$ cat src/rtl/demux_stream_pkg.sv
// Shared encodings for the 1:2 stream demultiplexer: selector values and slot states.
package demux_stream_pkg;

    localparam logic SEL_A = 1'b0;
    localparam logic SEL_B = 1'b1;

    typedef enum logic {
        EMPTY = 1'b0,
        FULL  = 1'b1
    } slot_state_t;

endpackage

$ cat src/rtl/demux_stream_slot.sv
// One-word holding slot for a demux output channel: EMPTY/FULL FSM, data register
// and a wrapping count of delivered words.
module demux_stream_slot
    import demux_stream_pkg::*;
#(
    parameter int DATA_WIDTH  = 11,
    parameter int COUNT_WIDTH = 16
) (
    input  logic                   clk,
    input  logic                   reset,
    input  logic                   load,
    input  logic [DATA_WIDTH-1:0]  data_in,
    input  logic                   sink_ready,
    output logic                   valid,
    output logic [DATA_WIDTH-1:0]  data_out,
    output logic [COUNT_WIDTH-1:0] count,
    output logic                   can_load
);

    slot_state_t            state_r;
    logic [DATA_WIDTH-1:0]  data_r;
    logic [COUNT_WIDTH-1:0] count_r;
    logic                   drain_s;

    assign drain_s  = (state_r == FULL) && sink_ready;
    assign can_load = (state_r == EMPTY) || drain_s;

    assign valid    = (state_r == FULL);
    assign data_out = data_r;
    assign count    = count_r;

    // Slot FSM, data register and delivered-word counter; a load while draining keeps the slot FULL.
    always_ff @(posedge clk) begin
        if (reset) begin
            state_r <= EMPTY;
            data_r  <= {DATA_WIDTH{1'b0}};
            count_r <= {COUNT_WIDTH{1'b0}};
        end else begin
            case (state_r)
                EMPTY: begin
                    if (load) begin
                        state_r <= FULL;
                        data_r  <= data_in;
                    end else begin
                        state_r <= EMPTY;
                    end
                end
                FULL: begin
                    if (load) begin
                        state_r <= FULL;
                        data_r  <= data_in;
                    end else if (sink_ready) begin
                        state_r <= EMPTY;
                    end else begin
                        state_r <= FULL;
                    end
                end
                default: begin
                    state_r <= EMPTY;
                end
            endcase
            if (drain_s) begin
                count_r <= count_r + COUNT_WIDTH'(1'b1);
            end else begin
                count_r <= count_r;
            end
        end
    end

endmodule

$ cat src/rtl/demux_stream.sv
// Registered 1:2 stream demultiplexer: routes each accepted word to channel A or B
// according to i_selector; each channel owns an independent one-word slot.
module demux_stream
    import demux_stream_pkg::*;
#(
    parameter int INPUT_OUTPUT_LENGTH = 11,
    parameter int COUNTER_LENGTH      = 16
) (
    input  logic                           i_clock,
    input  logic                           i_reset,
    input  logic [INPUT_OUTPUT_LENGTH-1:0] i_data,
    input  logic                           i_selector,
    input  logic                           i_valid,
    output logic                           o_ready,
    output logic [INPUT_OUTPUT_LENGTH-1:0] o_data_A,
    output logic                           o_valid_A,
    input  logic                           i_ready_A,
    output logic [INPUT_OUTPUT_LENGTH-1:0] o_data_B,
    output logic                           o_valid_B,
    input  logic                           i_ready_B,
    output logic [COUNTER_LENGTH-1:0]      o_count_A,
    output logic [COUNTER_LENGTH-1:0]      o_count_B
);

    logic sel_a_s;
    logic can_load_a_s;
    logic can_load_b_s;
    logic ready_s;
    logic load_a_s;
    logic load_b_s;

    assign sel_a_s = (i_selector == SEL_A);

    // Input ready follows the slot addressed by the current selector, held low during reset.
    always_comb begin
        ready_s = 1'b0;
        if (i_reset) begin
            ready_s = 1'b0;
        end else if (sel_a_s) begin
            ready_s = can_load_a_s;
        end else begin
            ready_s = can_load_b_s;
        end
    end

    assign o_ready  = ready_s;
    assign load_a_s = i_valid && ready_s && sel_a_s;
    assign load_b_s = i_valid && ready_s && !sel_a_s;

    demux_stream_slot #(
        .DATA_WIDTH  (INPUT_OUTPUT_LENGTH),
        .COUNT_WIDTH (COUNTER_LENGTH)
    ) u_slot_a (
        .clk        (i_clock),
        .reset      (i_reset),
        .load       (load_a_s),
        .data_in    (i_data),
        .sink_ready (i_ready_A),
        .valid      (o_valid_A),
        .data_out   (o_data_A),
        .count      (o_count_A),
        .can_load   (can_load_a_s)
    );

    demux_stream_slot #(
        .DATA_WIDTH  (INPUT_OUTPUT_LENGTH),
        .COUNT_WIDTH (COUNTER_LENGTH)
    ) u_slot_b (
        .clk        (i_clock),
        .reset      (i_reset),
        .load       (load_b_s),
        .data_in    (i_data),
        .sink_ready (i_ready_B),
        .valid      (o_valid_B),
        .data_out   (o_data_B),
        .count      (o_count_B),
        .can_load   (can_load_b_s)
    );

endmodule

$ cat config.mk
export PLATFORM = ihp-sg13g2
export DESIGN_NAME = demux_stream
export DESIGN_NICKNAME = d
export VERILOG_FILES = /design/src/rtl/demux_stream_pkg.sv /design/src/rtl/demux_stream_slot.sv /design/src/rtl/demux_stream.sv
export SDC_FILE = /design/constraint.sdc
export NUM_CORES = 1
export LEC_CHECK = 0
export BUFFER_PORTS_ARGS = -buffer_cell sg13g2_buf_2
export CORE_MARGIN = 25
export CORE_UTILIZATION = 40
export DETAILED_ROUTE_END_ITERATION = 16
export GPL_ROUTABILITY_DRIVEN = 0
export GPL_TIMING_DRIVEN = 0
export SLEW_MARGIN = 20
export SYNTH_ARGS = -nofsm -noshare
export SYNTH_HDL_FRONTEND = slang
export SYNTH_SLANG_ARGS = --single-unit
$ cat constraint.sdc
create_clock -name i_clock -period 1.5 [get_ports i_clock]
set_clock_uncertainty 0.1 [all_clocks]
set_input_delay 0.225 -clock i_clock [delete_from_list [all_inputs] [get_ports i_clock]]
set_output_delay 0.225 -clock i_clock [all_outputs]
set_load 0.1 [all_outputs]
# Word-level counts from Yosys, hierarchy flattened
# Index checks and enable logic that the tools add are counted.
[word_totals] output_inout_bits=57 in_bits=17 elab_cells=30 register_bits=56
[classes] bitwise=3 n_mux=12 add_sub_neg=2 n_reduce_logical=7
[op_table] cell="adder 16 x 1 -> 16 bit, second input constant" count=2
[op_table] cell="two-way mux 11 bit" count=2
[op_table] cell="two-way mux 1 bit" count=8
[op_table] cell="logical AND 1 bit" count=5
[op_table] cell="case mux 1 bit (2 select lines)" count=2
[op_table] cell="NOT 1 bit" count=3
[op_table] cell="logical OR 1 bit" count=2

# Logic depth before layout (Yosys ltp)
# Gate-level depths: netlist (run 1).
[logic_depth] word_depth=8 depth_mapped=6 depth_no_buf=4

# Cells and area by module
# From an unflattened synthesis (run 1), not the netlist that was laid out.
[unflattened] cells_unflattened=284 hier_area_um2=4840.8
[by_module_without_submodules] mod="demux_stream_slot" cells_per_inst=139 area_per_inst_um2=2385.9 instances=2 seq_area_each_um2=1371.7
[by_module_without_submodules] mod="demux_stream" cells_per_inst=6 area_per_inst_um2=68.9 instances=1 seq_area_each_um2=0.0

# Worst setup path before layout (run 1)
# OpenSTA, ideal clock, no wires.
[synth_timing] path_kind="reg-to-output" from="reg u_slot_a.state_r, in the netlist u_slot_a.valid" to="out o_ready" stages_incl_launch_ff=5 setup_slack_ps=-100 arrival_time_ps=1275 t_required_ps=1175 path_buffers=0 path_cell_list="dfrbpq_1 nor2b_1 nor2_1 a21oi_1 nor2_1"
[synth_between] elab_chain_len=4 word_cells_on_any_way=5 classes_between="2 x mux; 1 x bitwise; 2 x reduce/logical"
[synth_lines] element="start: declaration" line_no="demux_stream_slot.sv:20" text="slot_state_t state_r;"
[synth_lines] element="start signal: assignment" line_no="demux_stream_slot.sv:35" text="state_r <= EMPTY;"
[synth_lines] element="start signal: assignment" line_no="demux_stream_slot.sv:42" text="state_r <= FULL;"
[synth_lines] element="start signal: assignment" line_no="demux_stream_slot.sv:45" text="state_r <= EMPTY;"
[synth_lines] element="logical AND 1 bit / NOT 1 bit (equally long branches)" line_no="demux_stream_slot.sv:25, demux_stream_slot.sv:26"
[synth_lines] element="logical OR 1 bit *" line_no="demux_stream_slot.sv:26" text="assign can_load = (state_r == EMPTY) || drain_s;"
[synth_lines] element="two-way mux 1 bit *" line_no="demux_stream.sv:39" text="end else if (sel_a_s) begin"
[synth_lines] element="two-way mux 1 bit *" line_no="demux_stream.sv:37" text="if (i_reset) begin"
[synth_lines] element="end: declaration" line_no="demux_stream.sv:14" text="output logic o_ready,"
# Mark *: on every way between the ends. The rest lies on a longest branch, timed or not.

# Final worst setup path (run 1)
[layout_timing] from="reg u_slot_a.state_r, in the netlist u_slot_a.valid" to="reg u_slot_a.count_r[10], in the netlist u_slot_a.count[10]"
[layout_between] elab_chain_len=1
[layout_lines] element="logical AND 1 bit" line_no="demux_stream_slot.sv:25" text="assign drain_s = (state_r == FULL) && sink_ready;"
[layout_lines] element="end signal: assignment" line_no="demux_stream_slot.sv:37" text="count_r <= {COUNT_WIDTH{1'b0}};"
[layout_lines] element="end signal: assignment" line_no="demux_stream_slot.sv:63" text="count_r <= count_r + COUNT_WIDTH'(1'b1);"
[layout_lines] element="end signal: assignment" line_no="demux_stream_slot.sv:65" text="count_r <= count_r;"
[layout_lines] element="end: declaration" line_no="demux_stream_slot.sv:22" text="logic [COUNT_WIDTH-1:0] count_r;"
# Every way passes these cells.
# A chain may end at the register's enable or synchronous reset.

==> flow_summary_export.csv, run 1 <==
group,metric,value,unit
min_path,hp-class,"input pin to flop",
critical_path,arrival,1.37,ns
power,leakagePower,0.363,uW
critical_path,worst_r2r_path_depth,7,
floorplan,core_area,11600,um2
global_route,overflow,0,
routing,wl_metal3,4.59,mm
cells_and_area,syn2layout_area_growth,26.7,%
routing,drcViolationCount,0,
floorplan,initial_utilization,41.9,%
routing,wl_per_cell,23.2,um
clock_network,cts_root_buf,"buf_4",
routing,first_iter_violations,57,
min_path,worstHoldStart,"i_data[10]",
global_route,grt_pass1_wl,15.4,mm
critical_path,r2r_setup_slack,0.13,ns
floorplan,taps,0,
place,port_buffers,73,
run,maxCapViolations,0,
sta,tightest_slew,0.280,ns
routing,wl_metal4,199,um
sta,setup_viol,0,
cells_and_area,drive_gt1_share,21.8,%
synthesis,ys_warn_count,1,
critical_path,startpoint,"u_slot_a.valid",
critical_path,cp_max_fo,8,
critical_path,cp-end-kind,"flop",
routing,via_count,2192,
sta,rsz0062_at_grt,"no",
critical_path,worstPathCellList,"and4_1 > buf_8 > buf_1 > nand4_1 > buf_4 > or3_1 > a21oi_1",
floorplan,fp.dieArea,25600,um2
power,ir_worst_vdd,12400,uV
cells_and_area,stdcell_area,6140,um2
routing,wl,9.88,mm
cells_and_area,fill_cells,679,
critical_path,required,1.51,ns
critical_path,crit_slowest_cell,"dfrbpq_2",
global_route,grt_pass1_vias,2334,
place,dpl_cell_area,6000,um2
synthesis,netlist_area,4850,um2
clock_network,ctsHtreeMaxLevel,3,
synthesis,syn_inst,277,
critical_path,critPathKind,"flop to flop",
sta,slew_violations,0,
critical_path,r2r_start,"u_slot_a.valid",
min_path,hold_end,"u_slot_b.data_out[10]",
sta,drv_fanout,0,
sta,timing.slew.headroom,88.8,%
floorplan,die_height,160,um
clock_network,insertion_delay,0.23,ns
power,p_per_area,450,nW/um2
routing,route.antenna.remaining_nets,0,
clock_network,cts_inserted_buffers,9,
synthesis,synth_area_leader_cell,"dfrbpq_1",
floorplan,core.rowCount,28,
clock_network,clock-sinks,56,
cells_and_area,mostFrequentLayoutCells,"77 x buf_2, 56 x tiehi, 55 x dfrbpq_1, 53 x nand2_1, 35 x a21oi_1",
critical_path,cp-start-kind,"flop",
global_route,antenna_found_initial,0,
power,power,2770,uW
clock_network,clk_pin_slew,0.05,ns
routing,dr.pass1.iters,4,
floorplan,die_w,160,um
routing,avgViaCountPerCell,5.15,
clock_network,cts_tree,"done",
cells_and_area,layout_commonest_cell,"buf_2",
synthesis,synth_area_per_cell,17.5,um2
synthesis,synth_flop_cell,"dfrbpq_1",
sta,min_period,1.37,ns
cells_and_area,final_nets,445,
synthesis,ys_seq_elements,56,
floorplan,ios,74,
global_route,grtUsageTotal,5.37,%
synthesis,yosysSeqAreaShare,56.6,%
synthesis,synth_area_leaders,"dfrbpq_1 57%, nand2_1 7.9%, a21oi_1 6.5%, xor2_1 3.9%, nor2_1 3.6%",
critical_path,worstReg2RegEnd,"u_slot_a.count[10]",
synthesis,yosysUniqueCellTypes,25,
sta,period_share,91.0,%
global_route,grt_max_degree,9,
clock_network,cts_setup_buffers,0,
critical_path,max_stage_delay,0.23,ns
cells_and_area,ff_latch_area,2750,um2
sta,fmax,733,MHz
cells_and_area,multi_input_area,1910,um2
place,dpl.hpwl,8.10,mm
cells_and_area,fin_util,53.0,%
routing,top_layer_used,"Metal4",
sta,finalHoldViolCount,0,
min_path,whs_path_depth,3,
clock_network,cts_buffer_depth,2,
run_status,outcome,"complete, no violations",
cells_and_area,antenna_cells,0,
synthesis,yosys.area.top_type_share,56.6,%
routing,drt-metal2-wl,5.09,mm
==> worst max-delay path, delay by kind of cell, from the launching register on <==
family / cells / cell delay [ns]
and+or+nand+nor: 3 / 0.49
DFF: 1 / 0.23
buffers and inverters: 3 / 0.36
AOI/OAI and AO/OA: 1 / 0.07
==> worst max-delay path by stage <==
stage / end / cells after the start / slack [ns]
after global routing: u_slot_a.count[10] / 7 / 0.01
after global placement: o_ready / 5 / 0.10
after detailed placement: o_ready / 7 / -0.09
final: u_slot_a.count[10] / 7 / 0.13
after floorplan: u_slot_b.count[10] / 6 / 0.02
after CTS: o_ready / 7 / 0.05
==> final cells by class <==
cell class                 instances  share of cell area, %
timing repair buffer              85                   12.3
multi-input combinational        200                   31.1
tie                               56                   6.62
inverter                           3                  0.266
buffer                            17                   2.87
sequential                        56                   44.7
clock buffer                       9                   2.13
==> state kept, by name, indices dropped and copies added (netlist names) <==
register / count
u_slot_a.count: 16
u_slot_b.count: 16
u_slot_a.data_out: 11
u_slot_b.data_out: 11
u_slot_a.valid: 1
u_slot_b.valid: 1
==> logic make-up (layout without fill, tap and decap cells) <==
logic type | Yosys count | count (layout) | synth area share (%)
AOI/OAI and AO/OA | 45 | 45 | 8.42
xor gates and xnor gates | 20 | 20 | 5.99
buffers and inverters | 20 | 114 | 3.97
DFF | 56 | 56 | 56.6
muxes | 2 | 2 | 0.749
other | 1 | 56 | 0.150
and+or+nand+nor | 133 | 133 | 24.1
==> stage by stage <==
stage	instances	hold slack (ns)	setup slack, ns	setup TNS (ns)
finish	426	0.0668	0.135	0
detailed placement	417	0.191	-0.0876	-0.0876
global route	426	0.0486	0.0150	0
floorplan	332	0.231	0.0240	0
CTS	426	0.0573	0.0511	0
global placement	405	0.187	0.100	0
==> report_power, final <==
group          total [uW]  internal, uW  switching, uW
clock                 526           222            305
combinational         193          44.0            149
sequential           2050          2040           8.52
==> cells in the mapped netlist, types with 4 or more instances <==
cell	n
nand3_1	10
nand2_1	53
dfrbpq_1	56
a21oi_1	35
xnor2_1	7
and4_1	4
nor2_1	24
or3_1	10
buf_1	10
o21ai_1	10
xor2_1	13
nor2b_1	4
nand4_1	14
==> repair_timing <==
item | in CTS | in global routing
pin swaps | 0 | 1
gates resized for setup | 2 | 2
hold buffers | 0 | 0
endpoints found under the setup margin | 1 | 4
==> routing by layer <==
layer   vias up  global-route usage, %
Metal1     1230                      -
Metal5        -                      0
Metal4        0                      0
Metal3       28                   8.88
Metal2      934                   13.0
(Power assumes the default switching activity.)
==> run 2, diff against run 1 <==
--- a/config.mk
+++ b/config.mk
@@ -14,4 +14,5 @@
 export SLEW_MARGIN = 20
 export SYNTH_ARGS = -nofsm -noshare
 export SYNTH_HDL_FRONTEND = slang
+export SYNTH_HIERARCHICAL = 1
 export SYNTH_SLANG_ARGS = --single-unit
==> flow_summary_export.csv, run 2 <==
group,metric,value,unit
place,dpl.hpwl,8.30,mm
global_route,grt_pass1_wl,15.9,mm
synthesis,synth_flop_cell,"dfrbpq_1",
power,switching_power,472,uW
min_path,worstHoldStart,"i_data[10]",
critical_path,r2r_start,"u_slot_b/valid",
clock_network,ctsHtreeMaxLevel,3,
clock_network,cts_setup_buffers,0,
critical_path,arrival,1.38,ns
power,internal-power,2350,uW
sta,slew_violations,0,
cells_and_area,antenna_cells,0,
synthesis,synth_common_cells,"59 x nand2_1, 56 x dfrbpq_1, 36 x a21oi_1, 27 x nor2_1, 16 x xnor2_1",
run_status,outcome,"complete, no violations",
sta,drv_fanout,0,
routing,wl_per_cell,23.2,um
synthesis,syn_inst,284,
floorplan,ios,74,
routing,drcViolationCount,0,
floorplan,taps,0,
global_route,grt_pass1_vias,2374,
sta,finalSetupTns,0,ns
synthesis,ys_seq_elements,56,
critical_path,worstPathCellList,"nand4_1 > buf_4 > buf_1 > or4_1 > buf_4 > or3_1 > a21oi_1",
clock_network,cts_inserted_buffers,9,
sta,rsz0062_at_grt,"no",
clock_network,post_cts_resized,0,
floorplan,initial_utilization,41.8,%
sta,setup_viol,0,
min_path,hp-class,"input pin to flop",
critical_path,cp_max_fo,8,
clock_network,clk_pin_slew,0.05,ns
routing,avgViaCountPerCell,5.12,
routing,wl,10.1,mm
synthesis,yosysMostFrequentCell,"nand2_1",
clock_network,cts_root_buf,"buf_4",
floorplan,die_height,160,um
run,maxCapViolations,0,
synthesis,synth_area_leaders,"dfrbpq_1 57%, nand2_1 8.8%, a21oi_1 6.7%, xnor2_1 4.8%, nor2_1 4.0%",
synthesis,synth_area_leader_cell,"dfrbpq_1",
global_route,grtUsageTotal,5.53,%
critical_path,critPathKind,"flop to flop",
synthesis,yosysSeqAreaShare,56.7,%
critical_path,crit_buf_inv,3,
critical_path,cp-start-kind,"flop",
clock_network,cts_buffer_depth,2,
synthesis,yosys.area.top_type_share,56.7,%
sta,timing.slew.headroom,90.8,%
global_route,antenna_found_initial,0,
global_route,overflow,0,
routing,drt-metal2-wl,6.03,mm
cells_and_area,final_nets,451,
cells_and_area,drive_gt1_share,21.5,%
clock_network,clock-sinks,56,
floorplan,fp.dieArea,25600,um2
sta,finalHoldViolCount,0,
routing,wl_metal3,3.95,mm
power,p_per_area,458,nW/um2
critical_path,cp-end-kind,"flop",
cells_and_area,mostFrequentLayoutCells,"73 x buf_2, 59 x nand2_1, 56 x tiehi, 54 x dfrbpq_1, 36 x a21oi_1",
critical_path,max_stage_delay,0.24,ns
power,comb_power_share,6.8,%
synthesis,yosysUniqueCellTypes,25,
critical_path,cpLargestDelayFamily,"simple AND/OR/NAND/NOR gates",
power,switching_share,16.8,%
floorplan,core.rowCount,28,
synthesis,synth_area_per_cell,17.0,um2
clock_network,cts_tree,"done",
floorplan,die_w,160,um
power,clock_power_share,20.7,%
cells_and_area,syn2layout_area_growth,27.2,%
cells_and_area,instances_no_fill,438,
sta,period_share,91.8,%
critical_path,crit_slowest_cell,"or4_1",
floorplan,core_area,11600,um2
synthesis,ys_warn_count,5,
power,leakagePower,0.359,uW
power,ir_worst_vdd,5570,uV
clock_network,ctsHoldBuffers,0,
sta,min_period,1.38,ns
cells_and_area,layout_commonest_cell,"buf_2",
place,port_buffers,73,
global_route,grt_max_degree,9,
place,dp_cells,423,
critical_path,startpoint,"u_slot_b/valid",
routing,wl_metal4,149,um
routing,dr.pass1.iters,6,
sta,tightest_slew,0.232,ns
synthesis,netlist_area,4840,um2
sta,fmax,726,MHz
critical_path,crit_top_cell,"buf_4",
routing,top_layer_used,"Metal5",
routing,first_iter_violations,162,
cells_and_area,fill_cells,684,
clock_network,insertion_delay,0.23,ns
critical_path,required,1.50,ns
power,seq_power_share,72.6,%
routing,route.antenna.remaining_nets,0,
routing,via_count,2243,
## run 2: cell types whose count changed after synthesis, moves of 3 or more
cell,delta
xnor2_1,+9
xor2_1,-9
nand4_1,-8
inv_1,+7
nand2_1,+6
nor3_1,+6
or3_1,-6
nand3b_1,+5
and4_1,-4
nor2b_1,-4
buf_2,-3
nor2_1,+3
## run 2: cell families (layout without fill, tap and decap cells)
group           after synthesis  after routing  synth area share [%]
simple gates                133            133                  23.9
flops                        56             56                  56.7
compound gates               49             49                  9.30
buf+inv                      24            124                  3.82
xor+xnor                     20             20                  6.00
other cells                   2             56                 0.300
## run 2: worst reg2reg max path: stages (launching register included)
cell	delay [ns]
dfrbpq_2	0.21
nand4_1	0.13
buf_4	0.11
buf_1	0.15
or4_1	0.24
buf_4	0.10
or3_1	0.13
a21oi_1	0.09
## run 2: final timing paths
path                                              end  slack [ns]  cells past startpoint
worst min register to register   u_slot_a/data_out[4]        0.21                      2
worst max register to register     u_slot_b/count[11]        0.12                      7
worst min-delay path            u_slot_a/data_out[10]        0.07                      3
worst max-delay path               u_slot_b/count[11]        0.12                      7
## run 2: cell type report
cell class                      count  area [um2]  share of cell area [%]
Sequential cell                    56        2750                    44.6
Inverter                           10        54.4                   0.884
Timing Repair Buffer               85         749                    12.2
Tie cell                           56         406                    6.60
Clock buffer                       15         174                    2.83
Buffer                             14         131                    2.12
Multi-Input combinational cell    202        1900                    30.8
## run 2: power by group through the flow
| stage | logic, uW | clock network [uW] | registers (uW) |
|---|---|---|---|
| 5_1_grt | 208 | 655 | 2040 |
| 3_5_place_dp | 190 | 0 | 2080 |
| 2_1_floorplan | 57.6 | 0 | 2150 |
| 4_1_cts | 190 | 609 | 2040 |
| 6_report | 191 | 582 | 2050 |
| 3_3_place_gp | 182 | 0 | 2080 |
## run 2: layer usage
metal	vias up	GRT usage, %
Metal4	2	0
Metal5	-	0
Metal1	1238	-
Metal2	971	15.4
Metal3	32	7.67
## run 2: stage by stage
step                      util, %  hold WS (ns)  power [uW]  worst slack, ns  instance area, um2
after floorplan                 -         0.231        2210         0.000625                5240
after global placement       50.9         0.189        2260            0.173                5900
after detailed placement     51.7         0.196        2270           0.0415                5990
after CTS                    53.2        0.0522        2840            0.107                6160
after global routing         53.2        0.0513        2910          0.00350                6160
final                        53.2        0.0688        2820            0.123                6160
